### src/rtl/ip_lcd_timer_counter.sv
// HD44780 character-LCD write controller: INIT / SETCURSOR / CMD / DATA with internal cycle timers.
// Define LCD_FAST_SIM_EN to divide every WAIT and POWERUP count by 1000 (TIME_DIV default).
module ip_lcd_timer_counter #(
   parameter int SIZE_DATA = 8,
   parameter int SIZE_FUNC = 4,
`ifdef LCD_FAST_SIM_EN
   parameter int unsigned TIME_DIV = 1000
`else
   parameter int unsigned TIME_DIV = 1
`endif
) (
   input  logic                 i_clk,
   input  logic                 i_rst_n,
   input  logic                 i_en_lcd,
   input  logic                 i_lcd_blon,
   input  logic [SIZE_DATA-1:0] i_data,
   input  logic [SIZE_FUNC-1:0] i_func,
   output logic [SIZE_DATA-1:0] o_LCD_DATA,
   output logic                 o_LCD_E,
   output logic                 o_LCD_RW,
   output logic                 o_LCD_RS,
   output logic                 o_LCD_ON,
   output logic                 o_LCD_BLON,
   output logic                 o_done_lcd
);

   localparam int CW = 20;

   function automatic int unsigned scale(input int unsigned n);
      return (n / TIME_DIV == 0) ? 1 : n / TIME_DIV;
   endfunction

   localparam int unsigned T_SETUP   = 2;
   localparam int unsigned T_E_HIGH  = 12;
   localparam int unsigned T_HOLD    = 2;
   localparam int unsigned T_SHORT   = scale(2000);
   localparam int unsigned T_LONG    = scale(82000);
   localparam int unsigned T_INIT1   = T_SHORT + scale(205000);
   localparam int unsigned T_INIT2   = T_SHORT + scale(5000);
   localparam int unsigned T_POWERUP = scale(750000);

   localparam logic [SIZE_FUNC-1:0] FN_INIT   = SIZE_FUNC'(0);
   localparam logic [SIZE_FUNC-1:0] FN_SETCUR = SIZE_FUNC'(1);
   localparam logic [SIZE_FUNC-1:0] FN_DATA   = SIZE_FUNC'(3);
   localparam logic [SIZE_FUNC-1:0] FN_LIMIT  = SIZE_FUNC'(4);
   localparam logic [3:0]           LAST_STEP = 4'd8;

   typedef enum logic [2:0] {
      S_IDLE, S_POWERUP, S_SETUP, S_E_HIGH, S_HOLD, S_WAIT, S_DONE
   } state_t;

   state_t               state;
   logic [CW-1:0]        cnt;
   logic                 init_q;
   logic [3:0]           step;
   logic [SIZE_DATA-1:0] req_byte;
   logic [CW-1:0]        wait_cycles;

   function automatic logic [7:0] init_byte(input logic [3:0] s);
      case (s)
         4'd0, 4'd1, 4'd2, 4'd3: return 8'h38;
         4'd4:                   return 8'h08;
         4'd5:                   return 8'h01;
         4'd6:                   return 8'h06;
         4'd7:                   return 8'h0C;
         default:                return 8'h80;
      endcase
   endfunction

   assign o_LCD_RW = 1'b0;

   // Cursor position: upper nibble selects the line, lower nibble the column.
   always_comb begin
      req_byte = i_data;
      if (i_func == FN_SETCUR)
         req_byte = (i_data[7:4] == 4'h0) ? SIZE_DATA'({4'h8, i_data[3:0]})
                                          : SIZE_DATA'({4'hC, i_data[3:0]});
   end

   // Clear/home need the long execution time; the first two INIT steps add extra settling.
   always_comb begin
      wait_cycles = CW'(T_SHORT);
      if (o_LCD_DATA >= SIZE_DATA'(1) && o_LCD_DATA <= SIZE_DATA'(3))
         wait_cycles = CW'(T_LONG);
      if (init_q && step == 4'd0)
         wait_cycles = CW'(T_INIT1);
      else if (init_q && step == 4'd1)
         wait_cycles = CW'(T_INIT2);
   end

   always_ff @(posedge i_clk or negedge i_rst_n) begin
      // NOTE: all state and registered outputs use non-blocking assignments and clear on reset.
      if (!i_rst_n) begin
         state      <= S_IDLE;
         cnt        <= '0;
         init_q     <= 1'b0;
         step       <= '0;
         o_LCD_DATA <= '0;
         o_LCD_E    <= 1'b0;
         o_LCD_RS   <= 1'b0;
         o_LCD_ON   <= 1'b0;
         o_LCD_BLON <= 1'b0;
         o_done_lcd <= 1'b0;
      end else begin
         o_LCD_ON   <= i_en_lcd;
         o_LCD_BLON <= i_lcd_blon;
         o_done_lcd <= 1'b0;
         case (state)
            S_IDLE: begin
               if (i_en_lcd && i_func < FN_LIMIT) begin
                  init_q <= (i_func == FN_INIT);
                  step   <= '0;
                  if (i_func == FN_INIT) begin
                     state <= S_POWERUP;
                     cnt   <= CW'(T_POWERUP - 1);
                  end else begin
                     o_LCD_DATA <= req_byte;
                     o_LCD_RS   <= (i_func == FN_DATA);
                     state      <= S_SETUP;
                     cnt        <= CW'(T_SETUP - 1);
                  end
               end
            end
            S_POWERUP: begin
               if (cnt == '0) begin
                  o_LCD_DATA <= SIZE_DATA'(init_byte(4'd0));
                  o_LCD_RS   <= 1'b0;
                  state      <= S_SETUP;
                  cnt        <= CW'(T_SETUP - 1);
               end else
                  cnt <= cnt - CW'(1);
            end
            S_SETUP: begin
               if (cnt == '0) begin
                  o_LCD_E <= 1'b1;
                  state   <= S_E_HIGH;
                  cnt     <= CW'(T_E_HIGH - 1);
               end else
                  cnt <= cnt - CW'(1);
            end
            S_E_HIGH: begin
               if (cnt == '0) begin
                  o_LCD_E <= 1'b0;
                  state   <= S_HOLD;
                  cnt     <= CW'(T_HOLD - 1);
               end else
                  cnt <= cnt - CW'(1);
            end
            S_HOLD: begin
               if (cnt == '0) begin
                  state <= S_WAIT;
                  cnt   <= wait_cycles - CW'(1);
               end else
                  cnt <= cnt - CW'(1);
            end
            S_WAIT: begin
               if (cnt == '0) begin
                  o_done_lcd <= 1'b1;
                  state      <= S_DONE;
               end else
                  cnt <= cnt - CW'(1);
            end
            S_DONE: begin
               if (init_q && step != LAST_STEP) begin
                  step       <= step + 4'd1;
                  o_LCD_DATA <= SIZE_DATA'(init_byte(step + 4'd1));
                  o_LCD_RS   <= 1'b0;
                  state      <= S_SETUP;
                  cnt        <= CW'(T_SETUP - 1);
               end else begin
                  init_q <= 1'b0;
                  state  <= S_IDLE;
               end
            end
            default: state <= S_IDLE;
         endcase
      end
   end

endmodule

### config.mk
export PLATFORM = asap7
export DESIGN_NAME = ip_lcd_timer_counter
export DESIGN_NICKNAME = d
export VERILOG_FILES = /design/src/rtl/ip_lcd_timer_counter.sv
export SDC_FILE = /design/constraint.sdc
export NUM_CORES = 1
export LEC_CHECK = 0
export BUFFER_PORTS_ARGS = -buffer_cell BUFx2_ASAP7_75t_R
export CORE_ASPECT_RATIO = 1.4
export CORE_MARGIN = 1
export CORE_UTILIZATION = 55
export CORNER = TC
export DETAILED_ROUTE_END_ITERATION = 12
export PLACE_DENSITY = 0.83
export SKIP_CTS_REPAIR_TIMING = 1
export SKIP_LAST_GASP = 1
export SYNTH_ARGS = -nofsm -noshare
export SYNTH_HDL_FRONTEND = slang
export SYNTH_SLANG_ARGS = --single-unit
export TNS_END_PERCENT = 10
### constraint.sdc
# times in ps, capacitances in fF
create_clock -name i_clk -period 528 [get_ports i_clk]
set_clock_uncertainty 20 [all_clocks]
set_input_delay 52.8 -clock i_clk [delete_from_list [all_inputs] [get_ports i_clk]]
set_output_delay 52.8 -clock i_clk [all_outputs]
set_load 10 [all_outputs]
==> out/qor.csv, run 1 <==
stage;metric;value;unit
status;status;finished with violations;
status;violations;hold timing;
detailed_routing;wire_per_inst;1.849;um
die;core;72.29;sq um
layout;final_util;0.6400;
yosys;postSynth.topFlopCell;DFFASRHQNx1;
worst_setup_path;cp-startpoint;cnt[0];
clock_network;cts_tree;done;
detailed_routing;drt-total-wl;819;um
detailed_routing;via_per_inst;6.984;
run;maxCapViolCount;0;
worst_setup_path;crit_cells;6;
timing;fin_crit_sh;0.7532;
grt;track_usage;0.09129;
layout;drive_gt1_frac;0.3062;
die;initial_core_util;0.5641;
power;p_per_area;2558;nW/um^2
timing;rsz0062_at_grt;false;
yosys;async_reset_ff_frac;1.000;
detailed_routing;drc;0;
worst_setup_path;cpMaxStageDelayCell;DFFASRHQNx1;
worst_hold_path;hp-class;in -> async;
worst_setup_path;cp-start-kind;register;
layout;fin_cells;443;
detailed_routing;drt_iter0_drc;77;
timing;tightest_slew;195.0;ps
yosys;postSynthCellCount;302;
placement;portBuffers;28;
die;io_pins;30;
clock_network;clock_latency;56;ps
worst_setup_path;cp.arrival;416;ps
yosys;yosysSeqAreaShare;0.3811;
die;die_area;113.1;sq um
worst_setup_path;path_buf_inv;0;
worst_setup_path;endpoint_kind;register;
timing;setup_ws;130.3;ps
layout;design_area;46.26;sq um
timing;slew_violations;0;
layout;layout_common_cells;INVx1, DFFASRHQNx1, TIEHIx1;
detailed_routing;wl_m3;465;um
placement;dp_cells;430;
placement;dp_hpwl;613.7;um
yosys;syn-cell-area;40.78;sq um
layout;nets;384;
worst_setup_path;rr_endpoint;cnt[6];
die;dieHeight;12.19;um
timing;max_freq;2.515;GHz
yosys;ys_seq_elements;41;
layout;antenna_cells;0;
worst_setup_path;cp_cell_sequence;AND5x2 -> AND3x4 -> NAND2x1 -> OAI21x1 -> AO21x1 -> AO221x1;
worst_setup_path;crit_type;reg -> reg;
placement;placed_cell_area;45.21;sq um
grt;grt_max_degree;42;
die;die_w;9.277;um
detailed_routing;vias;3094;
worst_setup_path;reg2reg_from;cnt[0];
placement;gp_congestion;0.5567;
grt;overflow;0;
yosys;yosys_warnings;1;
yosys;ys_types;41;
yosys;avgSynthCellArea;0.1350;sq um
timing;max_slew_margin;0.3906;
grt;grt_pass1_wl;1342;um
detailed_routing;wl_m2;262;um
worst_setup_path;critPathTopFamily;compound AO/OA/AOI/OAI gates;
clock_network;cts-root-buf;BUFx2;
timing;hold_viol;1;
timing;fin_crit;397.7;ps
worst_setup_path;critPathMaxStageDelay;90;ps
clock_network;cts_inserted_buffers;5;
power;ir_worst_vdd;0.001037;V
grt;grt_pass1_vias;2880;
die;rows;37;
worst_setup_path;path_max_fanout;19;
detailed_routing;highest_layer;M5;
detailed_routing;first_pass_iters;4;
clock_network;clk_pin_slew;37;ps
worst_setup_path;r2r_slack;130;ps
worst_setup_path;ff2ff_path_depth;6;
power;power_leakage;0.03976;uW
timing;setup_viol;0;
timing;whs;-0.1629;ps
worst_setup_path;crit_path_end;cnt[6];
placement;place_ws;140.4;ps
detailed_routing;m4WireLength;71;um
timing;fin_tns_setup;0;ps
layout;area_growth;13.44;%
detailed_routing;antenna_left;0;
clock_network;ctsHtreeMaxLevel;2;
worst_setup_path;required;546;ps
clock_network;clockBufferDepth;2;
clock_network;clock-sinks;41;
per-layer routing:
metal	up-vias	global-route usage
M6	0	0
M2	1727	0.1807
M7	-	0
M3	189	0.2099
M5	0	0.02595
M1	1156	-
M4	22	0.02401
stage by stage:
| stage | hold WS (ps) | power, uW |
|---|---|---|
| 5_1_grt | 2.290 | 122.1 |
| 4_1_cts | -31.43 | 118.1 |
| 2_1_floorplan | 11.64 | 66.50 |
| 6_report | -0.1629 | 118.3 |
| 3_5_place_dp | 38.40 | 70.76 |
| 3_3_place_gp | 38.32 | 70.69 |
where the power goes:
part / switching (uW) / internal, uW
clock: 30.6 / 18.6
combinational: 6.86 / 2.92
sequential: 0.0650 / 59.3
synth_stat cells, drive strengths merged (2+ instances only):
| cell type | instances | area, sq um |
|---|---|---|
| AO32 | 8 | 0.9331 |
| OAI21 | 11 | 1.283 |
| XNOR2 | 4 | 0.6415 |
| AO221 | 6 | 0.9040 |
| BUF | 15 | 1.604 |
| OR2 | 6 | 0.5249 |
| OA211 | 10 | 1.166 |
| NAND3 | 2 | 0.3208 |
| AO21 | 29 | 2.552 |
| OR4 | 3 | 0.3062 |
| NOR2 | 11 | 0.9623 |
| XOR2 | 2 | 0.3208 |
| AND2 | 17 | 1.487 |
| AO22 | 3 | 0.4082 |
| OA21 | 18 | 1.837 |
| INV | 41 | 1.793 |
| AOI21 | 3 | 0.3499 |
| AND4 | 11 | 1.166 |
| OAI22 | 3 | 0.4374 |
| DFFASRHQN | 41 | 15.54 |
| OR3 | 9 | 0.7873 |
| AOI22 | 2 | 0.2916 |
| NAND2 | 22 | 1.925 |
| AND5 | 6 | 1.225 |
| AND3 | 14 | 1.356 |
flip-flops by register name, summed over array words and instances, names as in the netlist:
signal,count
cnt,20
o_LCD_DATA,8
step,4
state,3
init_q,1
o_LCD_BLON,1
o_LCD_E,1
o_LCD_ON,1
o_LCD_RS,1
o_done_lcd,1
logic make-up (layout without fill, tap and decap cells):
kind of cell / Yosys count / count (layout) / share of synthesized area
xor gates and xnor gates: 6 / 6 / 0.02360
and+or+nand+nor: 101 / 101 / 0.2467
DFF: 41 / 41 / 0.3811
other: 2 / 42 / 0.002145
AOI/OAI and AO/OA: 96 / 96 / 0.2631
buffers and inverters: 56 / 83 / 0.08330
worst min path at each step:
stage | to | cells after the start | start | slack [ps]
2_1_floorplan | cnt[0] | 0 | i_rst_n | 12
3_3_place_gp | o_LCD_BLON | 1 | i_lcd_blon | 38
3_5_place_dp | o_LCD_BLON | 1 | i_lcd_blon | 38
4_1_cts | o_LCD_BLON | 1 | i_lcd_blon | -31
5_1_grt | o_LCD_ON | 3 | i_en_lcd | 2
6_report | cnt[2] | 1 | i_rst_n | -0.2
area by class of cell:
type	count	area, sq um
clock buffer	7	0.6124
clock inverter	1	0.07290
fill	390	26.03
inverter	41	1.793
multi-input combinational	203	21.75
sequential	41	15.54
tap	74	2.158
tie	42	1.837
timing repair buffer	34	2.493
Note: power is estimated with default switching activity, not from simulation.
==> inputs of run 2 (changes only) <==
==> constraint.sdc (replaced) <==
# times in ps, capacitances in fF
create_clock -name i_clk -period 390 [get_ports i_clk]
set_clock_uncertainty 20 [all_clocks]
set_input_delay 39 -clock i_clk [delete_from_list [all_inputs] [get_ports i_clk]]
set_output_delay 39 -clock i_clk [all_outputs]
set_load 10 [all_outputs]
==> run 2 against run 1 <==
Net effect: critical path depth rose by 1; via count up 1.5%; sequential share of layout area down 0.92 points; the run now ends clean.
==> out/qor.csv, run 2 (synthesized netlist as in run 1, its figures left out) <==
stage;metric;value;unit;change
timing;rsz0062_at_grt;false;;unchanged
grt;grt_max_degree;42;;unchanged
timing;fin_crit;373.0;ps;was 397.7 ps
grt;grt_pass1_vias;2774;;was 2,880
detailed_routing;antenna_left;0;;unchanged
timing;slew_violations;0;;unchanged
worst_setup_path;cp-start-kind;register;;unchanged
power;total_power;157.1;uW;was 118.3 uW
placement;dp_hpwl;604.4;um;was 613.7 um
die;initial_core_util;0.5641;;unchanged
detailed_routing;drt-total-wl;802;um;was 819 um
layout;layout_commonest_cell;BUFx2;;
run;maxCapViolCount;0;;unchanged
grt;grt_util_m4;0.02544;;was 0.02401
worst_setup_path;cp_cell_sequence;AND5x2 -> AND3x4 -> AND3x2 -> AO22x2 -> AND5x1 -> BUFx2 -> AO21x2;;was AND5x2 -> AND3x4 -> NAND2x1 -> OAI21x1 -> AO21x1 -> AO221x1
layout;largest-register;cnt;;unchanged
die;rows;37;;unchanged
layout;layout_common_cells;BUFx2, INVx1, DFFASRHQNx1, TIEHIx1, AO21x1;;was INVx1, DFFASRHQNx1, TIEHIx1
layout;antenna_cells;0;;unchanged
timing;fin_crit_sh;0.9564;;was 0.7532
die;core;72.29;sq um;unchanged
die;die_w;9.277;um;unchanged
grt;grt_pass1_wl;1302;um;was 1342 um
clock_network;clock_latency;58;ps;was 56 ps
worst_setup_path;cp.arrival;395;ps;was 416 ps
clock_network;cts_inserted_buffers;5;;unchanged
placement;portBuffers;28;;unchanged
layout;largestRegisters;cnt (20), o_LCD_DATA (8), step (4);;unchanged
worst_setup_path;crit_type;reg -> reg;;unchanged
worst_setup_path;endpoint_kind;register;;unchanged
timing;max_slew_margin;0.4405;;was 0.3906
die;dieHeight;12.19;um;unchanged
worst_setup_path;required;412;ps;was 546 ps
grt;use_m2;0.1759;;was 0.1807
layout;drive_gt1_frac;0.3351;;was 0.3062
power;p_per_area;3303;nW/um^2;was 2558 nW/um^2
clock_network;cts-root-buf;BUFx2;;unchanged
die;die_area;113.1;sq um;unchanged
placement;gp_congestion;0.5556;;was 0.5567
timing;setup_viol;0;;unchanged
clock_network;ctsHtreeMaxLevel;2;;unchanged
layout;largest_reg_flops;20;;unchanged
clock_network;clockBufferDepth;2;;unchanged
layout;design_area;47.56;sq um;was 46.26 sq um
worst_hold_path;hp-class;in -> reg;;was in -> async
die;io_pins;30;;unchanged
detailed_routing;vias;3140;;was 3,094
detailed_routing;drc;0;;unchanged
detailed_routing;first_pass_iters;4;;unchanged
clock_network;clk_pin_slew;41;ps;was 37 ps
placement;placed_cell_area;46.06;sq um;was 45.21 sq um
grt;overflow;0;;unchanged
clock_network;cts_tree;done;;unchanged
layout;area_growth;16.63;%;was 13.44%
clock_network;clock-sinks;41;;unchanged
detailed_routing;wire_per_inst;1.747;um;was 1.849 um
worst_setup_path;critPathMaxStageDelay;77;ps;was 90 ps
layout;nets;400;;was 384
grt;track_usage;0.08848;;was 0.09129
timing;tightest_slew;179.0;ps;was 195.0 ps
timing;fin_tns_setup;0;ps;unchanged
detailed_routing;drt_iter0_drc;99;;was 77
status;status;finished clean;;was finished with violations
grt;grt_util_m3;0.2017;;was 0.2099
power;power_leakage;0.04228;uW;was 0.03976 uW
grt;grt_busiest_layer;M3;;unchanged
power;ir_worst_vdd;0.001044;V;was 0.001037 V
worst_setup_path;cpMaxStageDelayCell;DFFASRHQNx1;;unchanged
timing;hold_viol;0;;was 1
detailed_routing;via_per_inst;6.841;;was 6.984
worst_setup_path;path_max_fanout;14;;was 19
timing;max_freq;2.681;GHz;was 2.515 GHz
[run 2: changes by cell type in the layout (fill, tap and decap cells not counted), sizes merged]
cell,before,now
INV,42,44
BUF,41,55
[run 2: final timing paths]
| path | startpoint | slack, ps | endpoint | depth (start not counted) |
|---|---|---|---|---|
| worst min-delay path | i_lcd_blon | 4 | o_LCD_BLON | 4 |
| worst max register to register | cnt[3] | 17 | o_LCD_RS | 7 |
| max in group asynchronous | i_rst_n | 306 | cnt[11] | 2 |
| min in group asynchronous | i_rst_n | 5 | cnt[17] | 2 |
| worst min register to register | cnt[19] | 36 | cnt[19] | 1 |
| worst max-delay path | cnt[3] | 17 | o_LCD_RS | 7 |
[run 2: critical path, delay by kind of cell, from the launching register on]
family	cells	cell delay, ps
and+or+nand+nor	4	184
DFF	1	77
AOI/OAI and AO/OA	2	52
buffers and inverters	1	19
[run 2: cell type report]
cell class | count | area [sq um]
Inverter | 41 | 1.793
Sequential cell | 41 | 15.54
Clock inverter | 3 | 0.2624
Tap cell | 74 | 2.158
Timing Repair Buffer | 50 | 3.849
Tie cell | 42 | 1.837
Multi-Input combinational cell | 203 | 21.75
Fill cell | 366 | 24.73
Clock buffer | 5 | 0.3645
[run 2: report_power, final]
part,switching [uW],internal [uW],total [uW]
clock network,45.7,16.9,62.5
registers,0.0922,80.1,80.2
logic,9.59,4.72,14.3
total,55.4,102,157
[run 2: routing by layer]
metal  vias to the layer above  routed length, um
M5                           0                 18
M1                        1188                  -
M3                         210                445
M4                          24                 78
M6                           0                  0
M2                        1718                260
M7                           -                  0
[run 2: metrics by stage]
step / std cells / hold WS, ps / setup slack (ps) / util
2_1_floorplan: 342 / -2.163 / 44.14 / -
3_3_place_gp: 439 / 24.54 / 35.85 / 0.6372
3_5_place_dp: 439 / 24.49 / 31.66 / 0.6372
4_1_cts: 447 / -47.45 / 27.02 / 0.6458
5_1_grt: 459 / 1.940 / 10.02 / 0.6579
6_report: 459 / 4.341 / 17.00 / 0.6579
==> inputs of run 3 (changes only) <==
--- a/config.mk
+++ b/config.mk
@@ -11,7 +11,7 @@
 export CORE_UTILIZATION = 55
 export CORNER = TC
 export DETAILED_ROUTE_END_ITERATION = 12
-export PLACE_DENSITY = 0.83
+export PLACE_DENSITY = 0.79
 export SKIP_CTS_REPAIR_TIMING = 1
 export SKIP_LAST_GASP = 1
 export SYNTH_ARGS = -nofsm -noshare
==> run 3 against run 2 <==
Net effect: the flow now finishes with violations (hold timing); critical path type unchanged; first-iteration DRC count fell by 58%; non-clock buffer count did not move; die area did not move; design area rose by 0.49%; sequential cell count did not move; worst setup slack improved by 1.2 ps; largest power group unchanged; fmax rose by 0.31%; clock power rose by 24%; wire length rose by 4.5%; register-to-register slack barely moved; sequential share of layout area fell by 0.16 points; combinational power barely moved.
==> out/qor.csv, run 3 (synthesized netlist as in run 1, its figures left out) <==
stage;metric;value;unit;change
status;status;finished with violations;;was finished clean
status;violations;hold timing;;
worst_setup_path;cp_common_cell;AND5x2;;
power;power_leakage;0.04279;uW;was 0.04228 uW
worst_setup_path;reg2reg_from;cnt[14];;was cnt[3]
die;die_area;113.1;sq um;unchanged
power;switchingPower;50.43;uW;was 55.38 uW
timing;slew_violations;0;;unchanged
die;initial_core_util;0.5641;;unchanged
detailed_routing;via_per_inst;6.854;;was 6.841
placement;gp_congestion;0.5535;;was 0.5556
worst_setup_path;cp.arrival;393;ps;was 395 ps
clock_network;cts_inserted_buffers;5;;unchanged
layout;nets;400;;unchanged
detailed_routing;vias;3146;;was 3,140
detailed_routing;drt-total-wl;838;um;was 802 um
timing;tightest_slew;196.5;ps;was 179.0 ps
timing;max_slew_margin;0.3859;;was 0.4405
layout;largest-register;cnt;;unchanged
timing;fin_crit_sh;0.9535;;was 0.9564
detailed_routing;wire_per_inst;1.826;um;was 1.747 um
clock_network;clock_latency;56;ps;was 58 ps
die;die_w;9.277;um;unchanged
placement;portBuffers;28;;unchanged
layout;layout_common_cells;BUFx2, INVx1, DFFASRHQNx1, TIEHIx1, AO21x1;;unchanged
timing;whs;-3.904;ps;was 4.341 ps
detailed_routing;drt_iter0_drc;42;;was 99
grt;grt_max_degree;42;;unchanged
worst_setup_path;required;411;ps;was 412 ps
clock_network;ctsHtreeMaxLevel;2;;unchanged
clock_network;clock-sinks;41;;unchanged
clock_network;clk_pin_slew;39;ps;was 41 ps
worst_hold_path;hp-class;in -> async;;was in -> reg
worst_setup_path;crit_type;reg -> reg;;unchanged
layout;fin_cells;459;;unchanged
worst_setup_path;path_buf_inv;1;;unchanged
timing;setup_ws;18.15;ps;was 17.00 ps
grt;grt_pass1_vias;2976;;was 2,774
layout;layout_commonest_cell;BUFx2;;unchanged
clock_network;cts_tree;done;;unchanged
placement;dp_cells;440;;was 439
worst_setup_path;endpoint_kind;register;;unchanged
timing;max_freq;2.689;GHz;was 2.681 GHz
placement;place_ws;32.16;ps;was 31.66 ps
detailed_routing;antenna_left;0;;unchanged
worst_setup_path;cpMaxStageDelayCell;DFFASRHQNx1;;unchanged
layout;area_growth;17.20;%;was 16.63%
grt;overflow;0;;unchanged
worst_setup_path;cp-start-kind;register;;unchanged
power;pwr-share-seq;0.466;;was 0.511
power;comb_power_share;0.082;;was 0.091
power;swShare;0.2928;;was 0.3525
worst_setup_path;cp-startpoint;cnt[14];;was cnt[3]
clock_network;cts-root-buf;BUFx2;;unchanged
timing;fin_crit;371.8;ps;was 373.0 ps
worst_setup_path;path_max_fanout;9;;was 14
worst_setup_path;critPathMaxStageDelay;81;ps;was 77 ps
power;intPower;121.7;uW;was 101.7 uW
grt;track_usage;0.09215;;was 0.08848
placement;placed_cell_area;46.15;sq um;was 46.06 sq um
timing;fin_tns_setup;0;ps;unchanged
layout;largest_reg_flops;20;;unchanged
layout;drive_gt1_frac;0.3351;;unchanged
detailed_routing;drc;0;;unchanged
worst_setup_path;cp_cell_sequence;AND5x2 -> AND5x2 -> AND3x2 -> AO22x2 -> AND5x1 -> BUFx2 -> AO21x2;;was AND5x2 -> AND3x4 -> AND3x2 -> AO22x2 -> AND5x1 -> BUFx2 -> AO21x2
grt;grt_pass1_wl;1346;um;was 1302 um
timing;setup_viol;0;;unchanged
layout;design_area;47.79;sq um;was 47.56 sq um
power;clkPwrFrac;0.452;;was 0.398
placement;dp_hpwl;638;um;was 604.4 um
die;rows;37;;unchanged
timing;hold_viol;7;;was 0
timing;rsz0062_at_grt;false;;unchanged
worst_setup_path;critPathTopFamily;simple AND/OR/NAND/NOR gates;;unchanged
run;maxCapViolCount;0;;unchanged
layout;antenna_cells;0;;unchanged
die;dieHeight;12.19;um;unchanged
power;p_per_area;3603;nW/um^2;was 3303 nW/um^2
die;io_pins;30;;unchanged
layout;largestRegisters;cnt (20), o_LCD_DATA (8), step (4);;unchanged
power;ir_worst_vdd;0.001309;V;was 0.001044 V
clock_network;clockBufferDepth;2;;unchanged
detailed_routing;first_pass_iters;4;;unchanged
die;core;72.29;sq um;unchanged
-- run 3: cell types whose count changed in the layout (fill, tap and decap cells not counted), sizes merged --
cell	delta
INV	-3
BUF	+3
-- run 3: cell type report --
cell class | count | area, sq um
tie | 42 | 1.837
sequential | 41 | 15.54
inverter | 41 | 1.793
timing repair buffer | 50 | 3.864
multi-input combinational | 203 | 21.75
fill | 422 | 24.49
tap | 74 | 2.158
clock buffer | 8 | 0.8456
-- run 3: power by group through the flow --
stage               Clock (uW)  Combinational, uW  Sequential [uW]
detailed placement           0               12.3             83.4
CTS                       77.6               12.3             80.3
floorplan                    0               6.62             83.4
finish                    77.8               14.1             80.3
global route              81.7               14.9             80.3
global placement             0               12.2             83.4
-- run 3: final timing paths --
check | to | slack (ps) | cells past startpoint
min in group i_clk | o_LCD_BLON | 7 | 4
worst max-delay path | o_LCD_RS | 18 | 7
worst max register to register | o_LCD_RS | 18 | 7
max in group asynchronous | step[3] | 298 | 2
worst min-delay path | o_LCD_DATA[4] | -4 | 2
worst min register to register | cnt[19] | 37 | 1
-- run 3: per-layer routing --
layer / GRT usage / wire [um]
M6: 0 / 0
M3: 0.2224 / 487
M7: 0 / 0
M4: 0.02580 / 72
M5: 0.02595 / 22
M2: 0.1679 / 256
-- run 3: worst reg2reg max path, delay by kind of cell, from the launching register on --
kind / cells / stage delay (ps)
simple gates: 4 / 184
flops: 1 / 81
compound gates: 2 / 53
buf+inv: 1 / 19
-- run 3: per-stage QoR --
step / total power, uW / util
after detailed placement: 95.71 / 0.6384
after CTS: 170.3 / 0.6501
after floorplan: 90.02 / -
after global routing: 176.9 / 0.6612
final: 172.2 / 0.6612
after global placement: 95.61 / 0.6384
